This run uses the ASAP7 PDK with modified .lib files. The gates' delay, capacitance and power values were changed, so the results differ from those of the original ASAP7. The other PDK files (.lef, .gds, wire RC) are unchanged.

<file path="config.mk">
export PLATFORM = asap7
export DESIGN_NAME = gate_logic_pipe
export DESIGN_NICKNAME = d
export VERILOG_FILES = /design/src/rtl/gate_logic_pipe.sv
export SDC_FILE = /design/constraint.sdc
export NUM_CORES = 1
export LEC_CHECK = 0
export BUFFER_PORTS_ARGS = -buffer_cell BUFx2_ASAP7_75t_R
export CORE_ASPECT_RATIO = 0.75
export CORE_MARGIN = 1
export CORE_UTILIZATION = 40
export CORNER = TC
export CTS_CLUSTER_SIZE = 10
export DETAILED_ROUTE_END_ITERATION = 12
export SYNTH_ARGS = -nofsm -noshare
export SYNTH_HDL_FRONTEND = slang
export SYNTH_SLANG_ARGS = --single-unit
export TC_NLDM_LIB_FILES = /design/modified/asap7sc7p5t_AO_RVT_TT_nldm_211120.lib /design/modified/asap7sc7p5t_INVBUF_RVT_TT_nldm_220122.lib /design/modified/asap7sc7p5t_OA_RVT_TT_nldm_211120.lib /design/modified/asap7sc7p5t_SIMPLE_RVT_TT_nldm_211120.lib /design/modified/asap7sc7p5t_SEQ_RVT_TT_nldm_220123.lib
</file>
<file path="constraint.sdc">
# times in ps, capacitances in fF
create_clock -name CLK -period 470 [get_ports CLK]
set_input_delay 94 -clock CLK [delete_from_list [all_inputs] [get_ports CLK]]
set_output_delay 94 -clock CLK [all_outputs]
set_load 0.5 [all_outputs]
</file>
<file path="src/rtl/gate_logic_pipe.sv">
// gate_logic_pipe
// Two-stage valid/ready pipeline. It evaluates six bitwise gate functions of
// three operands and then selects one of them, or the AND or OR of all six,
// as the result.
//
// Ports
//   CLK        sole clock; all state changes on its rising edge
//   RST        synchronous, active-high reset
//   A, B, C    WIDTH-bit operands
//   OP         3-bit operation select, captured with the operands
//   IN_VALID   upstream offers a beat
//   IN_READY   block accepts a beat this cycle
//   Y          WIDTH-bit result
//   Y_ALL      AND-reduction of Y, registered with Y
//   Y_ANY      OR-reduction of Y, registered with Y
//   OUT_VALID  Y, Y_ALL and Y_ANY hold a result
//   OUT_READY  downstream takes the result this cycle
//   CNT        count of delivered results, wraps silently
module gate_logic_pipe #(
  parameter int WIDTH = 8,
  parameter int CNT_W = 16
) (
  input  logic             CLK,
  input  logic             RST,
  input  logic [WIDTH-1:0] A,
  input  logic [WIDTH-1:0] B,
  input  logic [WIDTH-1:0] C,
  input  logic [2:0]       OP,
  input  logic             IN_VALID,
  output logic             IN_READY,
  output logic [WIDTH-1:0] Y,
  output logic             Y_ALL,
  output logic             Y_ANY,
  output logic             OUT_VALID,
  input  logic             OUT_READY,
  output logic [CNT_W-1:0] CNT
);

  // Stage 1: gate vectors and the operation that goes with them
  logic [WIDTH-1:0] and_reg, or_reg, xor_reg, nor_reg, nand_reg, not_reg;
  logic [2:0]       op_reg;
  logic             s1_valid_reg;

  // Stage 2: selected result and its reductions
  logic [WIDTH-1:0] y_reg;
  logic             y_all_reg, y_any_reg;
  logic             s2_valid_reg;

  logic [CNT_W-1:0] cnt_reg;

  logic [WIDTH-1:0] y_next;
  logic             s2_adv, s1_adv, in_fire, out_fire;

  // Stage 2 moves when it is empty or its result is taken. Stage 1 moves
  // when it is empty or stage 2 moves, so a full pipe still streams.
  assign out_fire = s2_valid_reg & OUT_READY;
  assign s2_adv   = ~s2_valid_reg | OUT_READY;
  assign s1_adv   = ~s1_valid_reg | s2_adv;
  assign in_fire  = IN_VALID & s1_adv;

  // Per-bit pick among the six gate outputs. v is packed
  // {NOT, NAND, NOR, XOR, OR, AND}, so OP 0..5 index it directly.
  function automatic logic pick(input logic [2:0] sel, input logic [5:0] v);
    logic r;
    case (sel)
      3'd6:    r = &v;
      3'd7:    r = |v;
      default: r = v[sel];
    endcase
    return r;
  endfunction

  generate
    for (genvar gi = 0; gi < WIDTH; gi++) begin : g_bit
      assign y_next[gi] = pick(op_reg, {not_reg[gi], nand_reg[gi], nor_reg[gi],
                                        xor_reg[gi], or_reg[gi], and_reg[gi]});
    end
  endgenerate

  always_ff @(posedge CLK) begin
    if (RST) begin
      s1_valid_reg <= 1'b0;
      and_reg      <= '0;
      or_reg       <= '0;
      xor_reg      <= '0;
      nor_reg      <= '0;
      nand_reg     <= '0;
      not_reg      <= '0;
      op_reg       <= '0;
    end else if (s1_adv) begin
      s1_valid_reg <= IN_VALID;
      // Operands are captured only for an accepted beat
      if (IN_VALID) begin
        and_reg  <= A & B;
        or_reg   <= B | C;
        xor_reg  <= A ^ C;
        nor_reg  <= ~(A | B);
        nand_reg <= ~(A & C);
        not_reg  <= ~B;
        op_reg   <= OP;
      end
    end
  end

  always_ff @(posedge CLK) begin
    if (RST) begin
      s2_valid_reg <= 1'b0;
      y_reg        <= '0;
      y_all_reg    <= 1'b0;
      y_any_reg    <= 1'b0;
    end else if (s2_adv) begin
      s2_valid_reg <= s1_valid_reg;
      // A bubble leaves the last result in place; it is simply not valid
      if (s1_valid_reg) begin
        y_reg     <= y_next;
        y_all_reg <= &y_next;
        y_any_reg <= |y_next;
      end
    end
  end

  always_ff @(posedge CLK) begin
    if (RST) begin
      cnt_reg <= '0;
    end else if (out_fire) begin
      cnt_reg <= cnt_reg + CNT_W'(1);
    end
  end

  assign IN_READY  = s1_adv;
  assign Y         = y_reg;
  assign Y_ALL     = y_all_reg;
  assign Y_ANY     = y_any_reg;
  assign OUT_VALID = s2_valid_reg;
  assign CNT       = cnt_reg;

  // in_fire is kept as a named term for readability of the handshake
  logic unused_ok;
  assign unused_ok = in_fire;

endmodule

</file>
<file path="asap7_excerpts/config.mk">
# Excerpt of asap7/config.mk
# A value set with ?= is a default, which the design's own settings replace.
export DONT_USE_CELLS          = *x1p*_ASAP7* *xp*_ASAP7*
export DONT_USE_CELLS          += SDF* ICG*
export PLACE_DENSITY ?= 0.60
export MIN_ROUTING_LAYER       ?= M2
export MIN_CLK_ROUTING_LAYER   ?= M4
export MAX_ROUTING_LAYER       ?= M7
</file>
<file path="asap7_excerpts/tech.lef">
# Excerpt of asap7/lef/asap7_tech_1x_201209.lef
LAYER M1
  TYPE ROUTING ;
  DIRECTION VERTICAL ;
  PITCH 0.036 ;
  WIDTH 0.018 ;
END M1
LAYER M2
  TYPE ROUTING ;
  DIRECTION HORIZONTAL ;
  WIDTH 0.018 ;
  PITCH 0.045 0.036 ;
END M2
LAYER M3
  TYPE ROUTING ;
  DIRECTION VERTICAL ;
  PITCH 0.036 ;
  WIDTH 0.018 ;
END M3
LAYER M4
  TYPE ROUTING ;
  DIRECTION HORIZONTAL ;
  PITCH 0.048 ;
  WIDTH 0.024 ;
END M4
LAYER M5
  TYPE ROUTING ;
  DIRECTION VERTICAL ;
  PITCH 0.048 ;
  WIDTH 0.024 ;
END M5
LAYER M6
  TYPE ROUTING ;
  DIRECTION HORIZONTAL ;
  PITCH 0.064 ;
  WIDTH 0.032 ;
END M6
LAYER M7
  TYPE ROUTING ;
  DIRECTION VERTICAL ;
  PITCH 0.064 ;
  WIDTH 0.032 ;
  TYPE ROUTING ;
  DIRECTION VERTICAL ;
END M7
# Excerpt of asap7/lef/asap7sc7p5t_28_R_1x_220121a.lef
SITE asap7sc7p5t
  CLASS CORE ;
  SIZE 0.054 BY 0.270 ;
END asap7sc7p5t
</file>
<file path="asap7_excerpts/setRC.tcl">
# Excerpt of asap7/setRC.tcl
# kohm/um and fF/um, for estimates until the routed wires are extracted.
set_layer_rc -layer M2 -resistance 4.62311E-02 -capacitance 1.84542E-01
set_layer_rc -layer M3 -resistance 3.63251E-02 -capacitance 1.53955E-01
set_layer_rc -layer M4 -resistance 2.03083E-02 -capacitance 1.89434E-01
set_layer_rc -layer M5 -resistance 1.93005E-02 -capacitance 1.71593E-01
set_layer_rc -layer M6 -resistance 1.18619E-02 -capacitance 1.76146E-01
set_layer_rc -layer M7 -resistance 1.25311E-02 -capacitance 1.47030E-01
set_wire_rc -signal -resistance 3.23151E-02 -capacitance 1.73323E-01
set_wire_rc -clock -resistance 5.13971E-02 -capacitance 1.44549E-01
</file>
<file path="asap7_excerpts/modified/cells.lib">
/* Modified .lib (not the original ASAP7 values) */
/* Excerpt of the modified library that the flow read. Cells: for some kinds of gate, the type with
   the most total area after synthesis (run 1). It also covers part of the worst setup path after
   layout (run 1). Some of that path's arcs have their delay table, with only the index points near
   the path's slews and loads. Of an arc's conditions, only those that set its delay on the path are
   kept. Further tables are examples, with their first few index points only. All files have the
   units and conditions of the first. Other cells, attributes and tables are omitted. */
/* /design/modified/asap7sc7p5t_AO_RVT_TT_nldm_211120.lib (modified) */
library (asap7sc7p5t_AO_RVT_TT_nldm_211120) {
  delay_model : table_lookup;
  capacitive_load_unit (1,ff);
  leakage_power_unit : "1pW";
  time_unit : "1ps";
  voltage_unit : "1V";
  nom_voltage : 0.7;
  lu_table_template (delay_template_7x7_x1) {
    variable_1 : input_net_transition;
    variable_2 : total_output_net_capacitance;
  }
  cell (AO21x1_ASAP7_75t_R) {
    area : 0.08748;
    leakage_power () {
      value : 59.4532;
    }
    pin (Y) {
      direction : output;
      function : "(A1 * A2) + (B)";
      timing () {
        related_pin : "A1";
        timing_sense : positive_unate;
        timing_type : combinational;
        cell_rise (delay_template_7x7_x1) {
          index_1 ("5, 10");
          index_2 ("0.72, 1.44");
          values ( \
            "23.2233, 27.7815", \
            "24.7664, 29.3224" \
          );
        }
      }
    }
    pin (A1) {
      direction : input;
      capacitance : 0.489302;
      rise_capacitance : 0.489302;
      fall_capacitance : 0.481782;
    }
    pin (A2) {
      direction : input;
      capacitance : 0.501618;
      rise_capacitance : 0.501618;
      fall_capacitance : 0.501257;
    }
    pin (B) {
      direction : input;
      capacitance : 0.502249;
      rise_capacitance : 0.496769;
      fall_capacitance : 0.502249;
    }
  }
}
/* /design/modified/asap7sc7p5t_INVBUF_RVT_TT_nldm_220122.lib (modified) */
library (asap7sc7p5t_INVBUF_RVT_TT_nldm_211120) {
  lu_table_template (delay_template_7x7_x1) {
    variable_1 : input_net_transition;
    variable_2 : total_output_net_capacitance;
  }
  power_lut_template (power_template_7x7_x1) {
    variable_1 : input_transition_time;
    variable_2 : total_output_net_capacitance;
  }
  cell (BUFx2_ASAP7_75t_R) {
    area : 0.0729;
    leakage_power () {
      value : 81.8556;
    }
    pin (Y) {
      direction : output;
      function : "A";
      timing () {
        related_pin : "A";
        timing_sense : positive_unate;
        timing_type : combinational;
        cell_rise (delay_template_7x7_x1) {
          index_1 ("5, 10");
          index_2 ("1.44, 2.88");
          values ( \
            "19.71, 23.5689", \
            "21.7789, 25.5568" \
          );
        }
      }
      internal_power () {
        related_pin : "A";
        rise_power (power_template_7x7_x1) {
          index_1 ("5, 10, 20");
          index_2 ("1.44, 2.88");
          values ( \
            "0.126869, 0.132936", \
            "0.124208, 0.129771", \
            "0.11867, 0.122221" \
          );
        }
      }
    }
    pin (A) {
      direction : input;
      capacitance : 0.400709;
      rise_capacitance : 0.400709;
      fall_capacitance : 0.400672;
    }
  }
  cell (INVx1_ASAP7_75t_R) {
    area : 0.04374;
    leakage_power () {
      value : 25.5794;
    }
    pin (Y) {
      direction : output;
      function : "!A";
      timing () {
        related_pin : "A";
        timing_sense : negative_unate;
        timing_type : combinational;
        cell_rise (delay_template_7x7_x1) {
          index_1 ("5, 10");
          index_2 ("0.72, 1.44, 2.88");
          values ( \
            "7.45972, 10.6286, 16.8215", \
            "9.39531, 12.5452, 18.6979" \
          );
        }
      }
    }
    pin (A) {
      direction : input;
      capacitance : 0.626127;
      rise_capacitance : 0.626127;
      fall_capacitance : 0.625843;
    }
  }
}
/* /design/modified/asap7sc7p5t_OA_RVT_TT_nldm_211120.lib (modified) */
library (asap7sc7p5t_OA_RVT_TT_nldm_211120) {
  lu_table_template (delay_template_7x7_x1) {
    variable_1 : input_net_transition;
    variable_2 : total_output_net_capacitance;
  }
  power_lut_template (power_template_7x7_x1) {
    variable_1 : input_transition_time;
    variable_2 : total_output_net_capacitance;
  }
  cell (OA211x2_ASAP7_75t_R) {
    area : 0.11664;
    leakage_power () {
      value : 66.5473;
    }
    pin (Y) {
      direction : output;
      function : "(A1 * B * C) + (A2 * B * C)";
      timing () {
        related_pin : "A1";
        timing_sense : positive_unate;
        timing_type : combinational;
        cell_rise (delay_template_7x7_x1) {
          index_1 ("5, 10");
          index_2 ("1.44, 2.88");
          values ( \
            "30.9985, 35.9318", \
            "32.6588, 37.5983" \
          );
        }
      }
      internal_power () {
        related_pin : "C";
        when : "(!A1 * A2 * B)";
        rise_power (power_template_7x7_x1) {
          index_1 ("5, 10, 20");
          index_2 ("1.44, 2.88");
          values ( \
            "0.127716, 0.131911", \
            "0.126378, 0.130668", \
            "0.125425, 0.129386" \
          );
        }
      }
    }
    pin (A1) {
      direction : input;
      capacitance : 0.361188;
      rise_capacitance : 0.357511;
      fall_capacitance : 0.361188;
    }
    pin (A2) {
      direction : input;
      capacitance : 0.382512;
      rise_capacitance : 0.382322;
      fall_capacitance : 0.382512;
    }
    pin (B) {
      direction : input;
      capacitance : 0.291421;
      rise_capacitance : 0.291421;
      fall_capacitance : 0.286786;
    }
    pin (C) {
      direction : input;
      capacitance : 0.299296;
      rise_capacitance : 0.299296;
      fall_capacitance : 0.292933;
    }
  }
}
/* /design/modified/asap7sc7p5t_SIMPLE_RVT_TT_nldm_211120.lib (modified) */
library (asap7sc7p5t_SIMPLE_RVT_TT_nldm_211120) {
  lu_table_template (delay_template_7x7_x1) {
    variable_1 : input_net_transition;
    variable_2 : total_output_net_capacitance;
  }
  cell (AND2x2_ASAP7_75t_R) {
    area : 0.08748;
    pin (Y) {
      direction : output;
      function : "(A * B)";
      timing () {
        related_pin : "B";
        timing_sense : positive_unate;
        timing_type : combinational;
        cell_fall (delay_template_7x7_x1) {
          index_1 ("5, 10, 20, 40");
          index_2 ("1.44, 2.88");
          values ( \
            "19.1977, 22.3231", \
            "20.9049, 24.0476", \
            "24.6162, 27.7385", \
            "31.1409, 34.3716" \
          );
        }
      }
    }
    pin (A) {
      direction : input;
      capacitance : 0.531659;
      rise_capacitance : 0.531659;
      fall_capacitance : 0.517113;
    }
    pin (B) {
      direction : input;
      capacitance : 0.578954;
      rise_capacitance : 0.578627;
      fall_capacitance : 0.578954;
    }
  }
  cell (AND3x1_ASAP7_75t_R) {
    area : 0.08748;
    leakage_power () {
      value : 57.4332;
    }
    pin (Y) {
      direction : output;
      function : "(A * B * C)";
    }
    pin (A) {
      direction : input;
      capacitance : 0.648731;
      rise_capacitance : 0.648012;
      fall_capacitance : 0.648731;
    }
    pin (B) {
      direction : input;
      capacitance : 0.608317;
      rise_capacitance : 0.608317;
      fall_capacitance : 0.595211;
    }
    pin (C) {
      direction : input;
      capacitance : 0.607519;
      rise_capacitance : 0.607519;
      fall_capacitance : 0.593205;
    }
  }
  cell (NAND2x1_ASAP7_75t_R) {
    area : 0.08748;
    leakage_power () {
      value : 40.1436;
    }
    pin (Y) {
      direction : output;
      function : "(!A) + (!B)";
      timing () {
        related_pin : "A";
        timing_sense : negative_unate;
        timing_type : combinational;
        cell_rise (delay_template_7x7_x1) {
          index_1 ("5, 10, 20");
          index_2 ("0.72, 1.44, 2.88");
          values ( \
            "9.13185, 11.7403, 16.8281", \
            "10.6414, 13.3355, 18.4063", \
            "13.8606, 16.504, 21.6375" \
          );
        }
      }
    }
    pin (A) {
      direction : input;
      capacitance : 1.0793;
      rise_capacitance : 1.0793;
      fall_capacitance : 1.03983;
    }
    pin (B) {
      direction : input;
      capacitance : 1.07946;
      rise_capacitance : 1.07784;
      fall_capacitance : 1.07946;
    }
  }
  cell (NOR2x1_ASAP7_75t_R) {
    area : 0.08748;
    leakage_power () {
      value : 56.6233;
    }
    pin (Y) {
      direction : output;
      function : "(!A * !B)";
      timing () {
        related_pin : "A";
        timing_sense : negative_unate;
        timing_type : combinational;
        cell_rise (delay_template_7x7_x1) {
          index_1 ("5, 10, 20");
          index_2 ("0.72, 1.44");
          values ( \
            "13.8642, 18.0554", \
            "16.1104, 20.3346", \
            "19.6766, 24.377" \
          );
        }
      }
    }
    pin (A) {
      direction : input;
      capacitance : 0.761034;
      rise_capacitance : 0.732445;
      fall_capacitance : 0.761034;
    }
    pin (B) {
      direction : input;
      capacitance : 0.773057;
      rise_capacitance : 0.773057;
      fall_capacitance : 0.77118;
    }
  }
  cell (OR2x2_ASAP7_75t_R) {
    area : 0.08748;
    pin (Y) {
      direction : output;
      function : "(A) + (B)";
      timing () {
        related_pin : "A";
        timing_sense : positive_unate;
        timing_type : combinational;
        cell_fall (delay_template_7x7_x1) {
          index_1 ("20, 40, 80");
          index_2 ("1.44, 2.88");
          values ( \
            "34.9048, 39.2896", \
            "40.8536, 45.2754", \
            "49.5713, 54.2545" \
          );
        }
      }
    }
    pin (A) {
      direction : input;
      capacitance : 0.516851;
      rise_capacitance : 0.505367;
      fall_capacitance : 0.516851;
    }
    pin (B) {
      direction : input;
      capacitance : 0.531179;
      rise_capacitance : 0.531179;
      fall_capacitance : 0.52995;
    }
  }
  cell (OR3x1_ASAP7_75t_R) {
    area : 0.08748;
    leakage_power () {
      value : 42.4782;
    }
    pin (Y) {
      direction : output;
      function : "(A) + (B) + (C)";
    }
    pin (A) {
      direction : input;
      capacitance : 0.603339;
      rise_capacitance : 0.603339;
      fall_capacitance : 0.6012;
    }
    pin (B) {
      direction : input;
      capacitance : 0.564123;
      rise_capacitance : 0.552578;
      fall_capacitance : 0.564123;
    }
    pin (C) {
      direction : input;
      capacitance : 0.564415;
      rise_capacitance : 0.551792;
      fall_capacitance : 0.564415;
    }
  }
  cell (OR4x1_ASAP7_75t_R) {
    area : 0.10206;
    pin (Y) {
      direction : output;
      function : "(A) + (B) + (C) + (D)";
      timing () {
        related_pin : "C";
        timing_sense : positive_unate;
        timing_type : combinational;
        cell_fall (delay_template_7x7_x1) {
          index_1 ("20, 40, 80");
          index_2 ("2.88, 5.76");
          values ( \
            "63.6397, 77.7775", \
            "68.5478, 82.6574", \
            "76.7928, 91.2365" \
          );
        }
      }
      timing () {
        related_pin : "D";
        timing_sense : positive_unate;
        timing_type : combinational;
        cell_fall (delay_template_7x7_x1) {
          index_1 ("20, 40, 80, 160");
          index_2 ("0.72, 1.44, 2.88");
          values ( \
            "50.6227, 55.844, 64.2884", \
            "54.9903, 60.1964, 68.598", \
            "61.2585, 66.6272, 75.362", \
            "70.1366, 75.8221, 84.8876" \
          );
        }
      }
    }
    pin (A) {
      direction : input;
      capacitance : 0.608098;
      rise_capacitance : 0.608098;
      fall_capacitance : 0.604348;
    }
    pin (B) {
      direction : input;
      capacitance : 0.562892;
      rise_capacitance : 0.551895;
      fall_capacitance : 0.562892;
    }
    pin (C) {
      direction : input;
      capacitance : 0.558733;
      rise_capacitance : 0.54777;
      fall_capacitance : 0.558733;
    }
    pin (D) {
      direction : input;
      capacitance : 0.578577;
      rise_capacitance : 0.565888;
      fall_capacitance : 0.578577;
    }
  }
  cell (XNOR2x1_ASAP7_75t_R) {
    area : 0.17496;
    pin (Y) {
      direction : output;
      function : "(A * B) + (!A * !B)";
      timing () {
        related_pin : "B";
        timing_sense : positive_unate;
        timing_type : combinational;
        when : "A";
        cell_fall (delay_template_7x7_x1) {
          index_1 ("10, 20, 40");
          index_2 ("0.72, 1.44, 2.88");
          values ( \
            "28.3806, 31.9633, 38.5623", \
            "33.5901, 37.1785, 43.7598", \
            "42.1738, 45.8283, 52.5447" \
          );
        }
      }
    }
    pin (A) {
      direction : input;
      capacitance : 1.45878;
      rise_capacitance : 1.42691;
      fall_capacitance : 1.45878;
    }
    pin (B) {
      direction : input;
      capacitance : 1.4557;
      rise_capacitance : 1.44522;
      fall_capacitance : 1.4557;
    }
  }
  cell (XOR2x2_ASAP7_75t_R) {
    area : 0.16038;
    leakage_power () {
      value : 124.433;
    }
    pin (Y) {
      direction : output;
      function : "(A * !B) + (!A * B)";
    }
    pin (A) {
      direction : input;
      capacitance : 0.884004;
      rise_capacitance : 0.805581;
      fall_capacitance : 0.884004;
    }
    pin (B) {
      direction : input;
      capacitance : 0.93315;
      rise_capacitance : 0.93315;
      fall_capacitance : 0.925764;
    }
  }
}
/* /design/modified/asap7sc7p5t_SEQ_RVT_TT_nldm_220123.lib (modified) */
library (asap7sc7p5t_SEQ_RVT_TT_nldm_220123) {
  lu_table_template (delay_template_7x7) {
    variable_1 : input_net_transition;
    variable_2 : total_output_net_capacitance;
  }
  power_lut_template (passive_power_template_7x1) {
    variable_1 : input_transition_time;
  }
  cell (DFFHQNx1_ASAP7_75t_R) {
    area : 0.2916;
    leakage_power () {
      value : 133.247;
    }
    pin (QN) {
      direction : output;
      function : "IQN";
      timing () {
        related_pin : "CLK";
        timing_sense : non_unate;
        timing_type : rising_edge;
        cell_fall (delay_template_7x7) {
          index_1 ("10, 20, 40, 80");
          index_2 ("1.44, 2.88, 5.76, 11.52");
          values ( \
            "67.5528, 78.2812, 94.3116, 120.92", \
            "71.7748, 82.501, 98.5355, 125.153", \
            "79.0369, 89.7609, 105.798, 132.435", \
            "89.017, 99.7469, 115.794, 142.42" \
          );
        }
      }
    }
    pin (CLK) {
      direction : input;
      capacitance : 0.394031;
      rise_capacitance : 0.393808;
      fall_capacitance : 0.394031;
      internal_power () {
        when : "(!D * !QN)";
        fall_power (passive_power_template_7x1) {
          index_1 ("5, 10, 20");
          values ( \
            "0.642697, 0.638854, 0.632247" \
          );
        }
      }
    }
    pin (D) {
      direction : input;
      capacitance : 0.463822;
      rise_capacitance : 0.463822;
      fall_capacitance : 0.461236;
    }
    ff (IQN,IQNN) {
      clocked_on : "CLK";
      next_state : "!D";
    }
  }
}
</file>
(results with the modified .lib)
[Use of the excerpt's cells after synthesis (run 1)]
Cells by type
  DFFHQNx1: number 79, area 23.036 sq um
  BUFx2: number 70, area 5.103 sq um
  OA211x2: number 41, area 4.782 sq um
  NOR2x1: number 35, area 3.062 sq um
  NAND2x1: number 33, area 2.887 sq um
  INVx1: number 62, area 2.712 sq um
  AND3x1: number 30, area 2.624 sq um
  OR3x1: number 29, area 2.537 sq um
  AO21x1: number 28, area 2.449 sq um
  OR4x1: number 15, area 1.531 sq um
  AND2x2: number 15, area 1.312 sq um
  XOR2x2: number 8, area 1.283 sq um
  OR2x2: number 10, area 0.875 sq um
  XNOR2x1: number 2, area 0.350 sq um
  other types (16): number 69, area 9.506 sq um
  total: number 526, area 64.050 sq um

[Worst setup path after layout (run 1), arc by arc]
With extracted wires. A load is pins plus wire; the timer also models wire resistance, so a delay can differ from the table's value at that load.
Launch
  path kind: flip-flop to flip-flop
  launch clock arrival: 70.5 ps
Arc by arc
  DFFHQNx1: arc CLK->QN, transitions rise->fall, wire delay to the input 0.0 ps, input transition 25.9 ps, output load 3.34 fF, arc delay 87.2 ps, output arrival 157.7 ps
  OR2x2: arc A->Y, transitions fall->fall, wire delay to the input 0.1 ps, input transition 49.7 ps, output load 0.57 fF, arc delay 40.3 ps, output arrival 198.1 ps
  OR5x1: arc E->Y, transitions fall->fall, wire delay to the input 0.0 ps, input transition 11.7 ps, output load 3.55 fF, arc delay 78.2 ps, output arrival 276.3 ps
  OR4x1: arc C->Y, transitions fall->fall, wire delay to the input 0.9 ps, input transition 48.3 ps, output load 3.91 fF, arc delay 75.1 ps, output arrival 352.3 ps
  OR4x1: arc D->Y, transitions fall->fall, wire delay to the input 0.4 ps, input transition 47.8 ps, output load 2.23 fF, arc delay 66.0 ps, output arrival 418.7 ps
  XNOR2x1: arc B->Y, transitions fall->fall, wire delay to the input 0.2 ps, input transition 33.0 ps, output load 0.65 fF, arc delay 38.8 ps, output arrival 457.8 ps
  AND2x2: arc B->Y, transitions fall->fall, wire delay to the input 0.0 ps, input transition 19.5 ps, output load 0.56 fF, arc delay 22.5 ps, output arrival 480.3 ps
End of the path
  arrival: 480.4 ps
  required time: 542.1 ps
  slack: 61.7 ps

(results with the modified .lib)
==> metrics, run 1 <==
status completed; R2R Path Start OUT_VALID$_SDFFE_PP0P_; power share of the clock group 26.4%; WL M2 580 µm; via count 4,378; CP Capture Type register; Post-synth top flop DFFHQNx1; gr ovfl total 0; cell count after synthesis 526; DRT iter0 DRCs 81; Hold Path Class input port to register; share of cells above drive strength 1 34.0%; post-synthesis cell type count 30; Root Driver BUFx4; Hold-fix buffers, CTS 0; Peak Freq 2.45 GHz; top-level I/O count 59; Starting Density 40.7%; xor/xnor share of the synthesized area 3.55%; H-tree depth 3; data arrival time of the critical path 480 ps; number of port buffers 58; clock skew 3.96 ps; die width 16.6 µm; Power, Total 0.000419 W; M4 WL 90 µm; max FFs per register 16; Async SR Flop Fraction 0%; main combinational cell family by area after synthesis simple AND/OR/NAND/NOR gates; cell accounting for the most synthesized area DFFHQNx1; crit path time final 408 ps; clk sinks 79; CP Data Required Time 542 ps; P_int 0.000313 W; global-route wire length before repair 1.91 mm; M3 routed WL 494 µm; post-CTS setup buffers 0; dominant cells by area after synthesis DFFHQNx1 36%, BUFx2 8.0%, OA211x2 7.5%; Max-cap violations 0; Seq/Total Area, Yosys 36.0%; Worst Hold Depth 2; Reg2Reg Setup Slack 62 ps; Site Rows 40; Static Leakage 30.9 nW; DRC Markers 0; clk slew on worst S/H paths 26 ps; Sw Ratio 25.4%; worst vdd ir 1.83 mV; count of final max-slew check failures 0; gpl congestion 0.553; die height 13.0 µm; setup TNS 0 ps; max_slew headroom 48.8%; Antenna Diode Count 0; Worst Hold End op_reg[1]$_SDFFE_PP0P_; Worst Path Max Fanout 5; Area Growth Syn to Fin 6.53%; vias in the first global route 4,041; Synth top cells by count 79 x DFFHQNx1, 70 x BUFx2, 62 x INVx1; Num CTS Buffers 9; most frequent cell after synthesis DFFHQNx1; post-route clock period utilization 86.9%; estimated wirelength of the detail-placed design 871 µm; worst slew pin tran 164 ps; Power Density 6140 nW/µm²; CTS tree done; P_sw 0.000106 W; RSZ-0062 raised after global routing no; DIE AREA 215 µm²; routed len/inst 1.95 µm; endpoints failing hold 0; R2R Path End CNT[15]$_SDFFE_PP0P_; Flop pwr share 58.8%; core area 157 µm²; largest net degree at the start of global routing 39; Critical Path Start Type register; WL final 1.20 mm; simple-gate share of the synthesized area 26.8%; critical path type register to register; mean post-synth cell area 0.122 µm²; routed vias/inst 7.08; Combinational Power Share 14.9%; post-synthesis adder-cell area fraction 0%; #FFs+latches synth 79; Compound-Gate Fraction of Synth Area 21.4%; crit path from OUT_VALID$_SDFFE_PP0P_; Yosys top cell area share 36.0%; post-cts sizing count 0; insertion delay to the later sink of the worst-skew pair 71 ps; worst r2r path cells 6; Mapped Nets 557; first drt pass iteration count 4; Final Net Count 564; Detail Route Antenna Nets 0; final setup violation count 0; CTS Buffer Depth 2; cell area after synthesis 64.1 µm²; warnings from Yosys 1; Hold Path Origin OP[1]; Tot GR Track Use 6.86%
area by class of cell:
type                    count  area, µm²
repair buffers             67       5.13
multi-input cells         314       33.1
fillers                   813       89.2
well taps                  80       2.33
clock buffers              12       1.63
clock inverters             4      0.262
flip-flops and latches     79       23.1
inverters                  62       2.71
stage by stage:
step           instances  area [µm²]  hold slack, ps  util, %  setup WS [ps]
3_3_place_gp         602        66.3            78.6     42.1           54.0
3_5_place_dp         602        66.3            79.8     42.1           49.9
5_1_grt              618        68.2            48.6     43.3           51.4
6_report             618        68.2            54.5     43.3           61.7
4_1_cts              618        68.2            51.2     43.3           61.5
2_1_floorplan        526        64.0            75.6        -           69.8
worst max-delay path by stage:
stage | slack (ps) | cells past startpoint | end
after global placement | 54 | 7 | CNT[15]$_SDFFE_PP0P_
after CTS | 61 | 6 | CNT[15]$_SDFFE_PP0P_
final | 62 | 6 | CNT[15]$_SDFFE_PP0P_
after floorplan | 70 | 7 | CNT[15]$_SDFFE_PP0P_
after detailed placement | 50 | 7 | CNT[15]$_SDFFE_PP0P_
after global routing | 51 | 6 | CNT[15]$_SDFFE_PP0P_
power groups by stage:
stage / combinational, W / sequential (W) / clock, W
3_3_place_gp: 0.0000621 / 0.000255 / 0
5_1_grt: 0.0000666 / 0.000247 / 0.000119
2_1_floorplan: 0.0000558 / 0.000252 / 0
4_1_cts: 0.0000627 / 0.000246 / 0.000114
6_report: 0.0000624 / 0.000246 / 0.000110
3_5_place_dp: 0.0000625 / 0.000255 / 0
cells by family (layout without fill, tap and decap cells):
group / after synthesis / count (layout)
AO/OA/AOI/OAI: 114 / 114
XOR/XNOR: 14 / 14
buffers and inverters: 133 / 145
flip-flops: 79 / 79
AND/OR/NAND/NOR: 186 / 186
cells in the final DEF (no fill, tap or decap), drive strengths merged, types with 2 or more instances in the layout:
cell type,n
AND4,7
AOI211,12
NOR3,5
OAI21,4
OR2,10
AND2,15
OA21,16
AND3,30
AO221,2
AOI221,4
BUF,79
AO21,28
OA211,41
AO222,3
NAND2,33
NOR2,35
DFFHQN,79
AND5,6
OR4,15
XOR2,8
OR3,29
XNOR2,6
INV,66
worst max-delay path, stage by stage (launching register included):
cell      delay (ps)
DFFHQNx1          87
OR2x2             40
OR5x1             78
OR4x1             75
OR4x1             66
XNOR2x1           39
AND2x2            23
metal layers:
layer  vias up  track usage (%)  share of wire, %
M1        1780                -                 -
M2        2341             17.6                48
M3         212             11.6                41
M6           0                0                 0
M4          45             2.42               7.5
M5           0             2.18               3.1
M7           -                0                 0
Note: power is estimated with default switching activity, not from simulation.
==> run 2, diff against run 1 <==
Settings changed: CELL_PAD_IN_SITES_DETAIL_PLACEMENT from default to 0, CELL_PAD_IN_SITES_GLOBAL_PLACEMENT from default to 2, CORE_MARGIN 1 to 2.5, CORE_UTILIZATION 40 to 38, PLACE_DENSITY_LB_ADDON from default to 0.1.
(results with the modified .lib)
==> run 2 against run 1 <==
Global-route usage fell by 1.8 points. Combinational power is 0.6% higher. Sequential share of layout area fell by 0.079 points. Via count rose by 0.11%. Sequential power is essentially flat. Total power rose by 1.3%. Die area increased by 51%.
==> metrics, run 2 (synthesized netlist as in run 1, its figures left out) <==
endpoints failing hold 0 (unchanged); Hold Path Origin OP[1]; estimated wirelength of the detail-placed design 1.03 mm (+18%); Area Growth Syn to Fin 6.78%; Critical Path Start Type register; Site Rows 40 (unchanged); die height 16.2 µm (+25%); Hold-fix buffers, CTS 0 (unchanged); crit path from OUT_VALID$_SDFFE_PP0P_; Antenna Diode Count 0 (unchanged); post-route clock period utilization 87.5% (+0.66 points); Static Leakage 31.0 nW (+0.48%); most common cell after layout, fill and taps aside DFFHQNx1; CP Capture Type register; CP Data Required Time 541 ps (about the same); clock skew 3.65 ps (-0.305 ps); clk slew on worst S/H paths 26 ps (about the same); gr ovfl total 0 (unchanged); R2R Path Start OUT_VALID$_SDFFE_PP0P_; Starting Density 39.8% (-0.88 points); fin area 68.4 µm² (+0.24%); clk sinks 79 (unchanged); Root Driver BUFx4; setup TNS 0 ps (unchanged); core area 161 µm² (+2.2%); DRT iter0 DRCs 80 (-1.2%); Area after DPL 66.4 µm² (+0.13%); global-route wire length before repair 2.13 mm (+11%); worst vdd ir 1.68 mV (-8.2%); Power, Total 0.000425 W (+1.3%); Tot GR Track Use 5.10% (-1.8 points); vias in the first global route 3,880 (-4.0%); H-tree depth 3 (unchanged); count of final max-slew check failures 0 (unchanged); via count 4,383 (+0.11%); CTS Buffer Depth 2 (unchanged); Max-cap violations 0 (unchanged); DRC Markers 0 (unchanged); RSZ-0062 raised after global routing no; first drt pass iteration count 2 (-2); routed vias/inst 7.08 (about the same); Hold Path Class input port to register; max FFs per register 16 (unchanged); crit path time final 411 ps (+3.12 ps); critical path type register to register; DIE AREA 325 µm² (+51%); WL final 1.38 mm (+15%); share of cells above drive strength 1 34.1% (+0.12 points); post-CTS setup buffers 0 (unchanged); Num CTS Buffers 9 (unchanged); CTS tree done; die width 20.0 µm (+20%); status completed; routed len/inst 2.23 µm (+15%); max_slew headroom 49.9% (+1.1 points); worst slew pin tran 160 ps (-3.49 ps); Worst Path Max Fanout 5 (unchanged); data arrival time of the critical path 483 ps (+3 ps); gpl congestion 0.535 (-3.2%); Detail Route Antenna Nets 0 (unchanged); number of port buffers 58 (unchanged); top-level I/O count 59 (unchanged); most frequent cells in the layout 78 x DFFHQNx1, 62 x INVx1, 59 x BUFx2; Peak Freq 2.43 GHz (-0.76%); Power Density 6210 nW/µm² (+1.1%); insertion delay to the later sink of the worst-skew pair 72 ps (about the same); final setup violation count 0 (unchanged); Final Net Count 565 (+0.18%); post-cts sizing count 0 (unchanged); largest net degree at the start of global routing 39 (unchanged)
run 2: changes by cell type in the layout (fill, tap and decap cells not counted), sizes merged:
cell,previous run,this run
BUF,79,81
INV,66,65
run 2: final timing paths:
path / to / slack [ps] / cells after the start
worst max-delay path: CNT[15]$_SDFFE_PP0P_ / 59 / 6
worst min-delay path: op_reg[1]$_SDFFE_PP0P_ / 53 / 2
worst max register to register: CNT[15]$_SDFFE_PP0P_ / 59 / 6
worst min register to register: Y[7]$_SDFFE_PP0P_ / 79 / 1
run 2: cell type report:
class / count / area (µm²)
clock inverters: 3 / 0.219
clock buffers: 13 / 1.75
well taps: 80 / 2.33
inverters: 62 / 2.71
fillers: 832 / 92.6
repair buffers: 68 / 5.22
flip-flops and latches: 79 / 23.1
multi-input cells: 314 / 33.1
run 2: per-layer routing:
layer,routed length [µm],GRT usage [%],vias up
M7,0,0,-
M6,0,0,0
M5,46,1.53,0
M4,109,2.35,44
M3,529,7.71,181
M2,696,13.5,2376
M1,-,-,1782
run 2: critical path: stages, from the launching register on:
cell and delay (ps):
DFFHQNx1 88, OR2x2 40, OR5x1 80, OR4x1 75, OR4x1 66, XNOR2x1 39, AND2x2 22
run 2: report_power, final:
part / leakage (nW) / switching, W / internal (W)
Sequential: 10.3 / 0.0000118 / 0.000235
Combinational: 19.2 / 0.0000339 / 0.0000289
Clock: 1.50 / 0.0000634 / 0.0000518
run 2: through the flow:
stage	setup WS [ps]	utilization [%]	hold slack, ps	std cells
2_1_floorplan	69.8	-	75.6	526
3_3_place_gp	49.5	41.3	78.8	603
3_5_place_dp	49.1	41.3	80.4	603
4_1_cts	56.8	42.5	50.8	619
5_1_grt	47.5	42.5	47.1	619
6_report	58.6	42.5	53.4	619
==> run 3, diff against run 2 <==
Settings changed: REMOVE_ABC_BUFFERS from default to 1.
(results with the modified .lib)
==> run 3 against run 2 <==
First-iteration DRC count is 53% higher. Combinational power grew 0.6%. Core utilization about the same. Via count rose by 0.34%. Clock power about the same. Cell count up 0.16%. Largest power group unchanged.
==> metrics, run 3 (synthesized netlist as in run 1, its figures left out) <==
data arrival time of the critical path 489 ps (+6 ps); crit path time final 421 ps (+9.30 ps); estimated wirelength of the detail-placed design 979 µm (-4.6%); Area Growth Syn to Fin 6.81% (about the same); die height 16.2 µm (unchanged); Tot GR Track Use 5.03% (-0.071 points); count of final max-slew check failures 0 (unchanged); Hold Path Class input port to register; core area 161 µm² (unchanged); Peak Freq 2.38 GHz (-2.2%); share of cells above drive strength 1 34.3% (+0.12 points); Reg2Reg Setup Slack 49 ps (-9 ps); critical path type register to register; R2R Path End CNT[15]$_SDFFE_PP0P_; clock skew 4.39 ps (+0.740 ps); RSZ-0062 raised after global routing no; worst slew pin tran 184 ps (+23.7 ps); Max-cap violations 0 (unchanged); most frequent cells in the layout 78 x DFFHQNx1, 62 x INVx1, 59 x BUFx2; Power Density 6170 nW/µm² (-0.67%); Hold Path Origin OP[1]; top-level I/O count 59 (unchanged); Critical Path Start Type register; Final Net Count 566 (+0.18%); Multi-input gate area 33.1 µm² (unchanged); worst-path cell chain OR2x2, OR5x1, OR4x1, OR4x1, XNOR2x1, AND2x2; placed cells 604 (+0.17%); most common cell after layout, fill and taps aside DFFHQNx1; crit-path max cell delay 88 ps (about the same); Num CTS Buffers 9 (unchanged); DRC Markers 0 (unchanged); Worst Hold End op_reg[1]$_SDFFE_PP0P_; endpoints failing hold 0 (unchanged); FF/Latch Area 23.1 µm² (unchanged); gr ovfl total 0 (unchanged); Starting Density 39.8% (unchanged); Worst Path Max Fanout 5 (unchanged); CP Data Required Time 538 ps (-3 ps); Root Driver BUFx4; Area after DPL 66.5 µm² (+0.13%); Finished Layout Cells 620 (+0.16%); CTS Buffer Depth 2 (unchanged); H-tree depth 3 (unchanged); Worst Hold Depth 2 (unchanged); worst r2r path cells 6 (unchanged); post-CTS setup buffers 0 (unchanged); routed len/inst 2.22 µm (-0.60%); die width 20.0 µm (unchanged); Top delay family on crit path simple AND/OR/NAND/NOR gates; fillers 868 (+4.3%); CP Capture Type register; global-route wire length before repair 2.10 mm (-1.3%); DIE AREA 325 µm² (unchanged); Antenna Diode Count 0 (unchanged); Site Rows 40 (unchanged); slowest cell on the critical path DFFHQNx1; clk slew on worst S/H paths 27 ps (about the same); fin area 68.4 µm² (about the same); clk sinks 79 (unchanged); post-route clock period utilization 89.5% (+2.0 points); max FFs per register 16 (unchanged); first drt pass iteration count 4 (+2); DRT iter0 DRCs 122 (+53%); WL final 1.38 mm (-0.43%); status completed; post-cts sizing count 0 (unchanged); Static Leakage 31.0 nW (about the same); max_slew headroom 42.5% (-7.4 points); Crit path top cell by count OR4x1; R2R Path Start OUT_VALID$_SDFFE_PP0P_; number of port buffers 58 (unchanged); Detail Route Antenna Nets 0 (unchanged); hold_ws 52.8 ps (-0.605 ps); Buffers & Inverters on Critical Path 0 (unchanged); via count 4,398 (+0.34%); insertion delay to the later sink of the worst-skew pair 73 ps (about the same); worst vdd ir 1.63 mV (-3.0%); vias in the first global route 3,890 (+0.26%); largest net degree at the start of global routing 60 (+54%); Hold-fix buffers, CTS 0 (unchanged); routed vias/inst 7.09 (+0.18%); final setup violation count 0 (unchanged); CTS tree done; gpl congestion 0.531 (-0.82%)
==> run 3: power breakdown <==
group	switching [W]	leakage [nW]	internal, W
sequential	0.0000115	10.3	0.000235
combinational	0.0000342	19.3	0.0000291
clock	0.0000631	1.43	0.0000493
total	0.000109	31.0	0.000313
==> run 3: per-layer routing <==
metal / up-vias / wire (µm) / GRT usage, %
M5: 0 / 52 / 1.81
M6: 0 / 0 / 0
M2: 2402 / 697 / 13.3
M1: 1784 / - / -
M7: - / 0 / 0
M4: 40 / 90 / 2.06
M3: 172 / 535 / 7.59
==> run 3: area by class of cell <==
class / instances / area share (%)
Sequential cell: 79 / 33.7
Timing Repair Buffer: 69 / 7.76
Tap cell: 80 / 3.41
Clock inverter: 4 / 0.384
Multi-Input combinational cell: 314 / 48.4
Clock buffer: 12 / 2.39
Inverter: 62 / 3.96
==> run 3: worst max-delay path by stage <==
| stage | startpoint | end | slack (ps) | depth (start not counted) |
|---|---|---|---|---|
| 2_1_floorplan | op_reg[1]$_SDFFE_PP0P_ | Y[1]$_SDFFE_PP0P_ | -3 | 5 |
| 3_3_place_gp | OUT_READY | CNT[15]$_SDFFE_PP0P_ | 42 | 7 |
| 3_5_place_dp | OUT_READY | CNT[15]$_SDFFE_PP0P_ | 41 | 7 |
| 4_1_cts | OUT_VALID$_SDFFE_PP0P_ | CNT[15]$_SDFFE_PP0P_ | 48 | 6 |
| 5_1_grt | OUT_VALID$_SDFFE_PP0P_ | CNT[15]$_SDFFE_PP0P_ | 36 | 6 |
| 6_report | OUT_VALID$_SDFFE_PP0P_ | CNT[15]$_SDFFE_PP0P_ | 49 | 6 |
==> run 3: per-stage QoR <==
stage	TNS, ps	power, W	util [%]	worst slack [ps]
CTS	0	0.000426	42.5	47.8
global placement	0	0.000319	41.3	41.9
floorplan	-8.07	0.000299	-	-3.11
global route	0	0.000437	42.5	35.6
finish	0	0.000422	42.5	49.3
detailed placement	0	0.000319	41.3	40.7
==> run 3: worst register-to-register path, delay by kind of cell, from the launching register on <==
family / cells / stage delay, ps
XOR/XNOR: 1 / 39
AND/OR/NAND/NOR: 5 / 290
flip-flops: 1 / 88
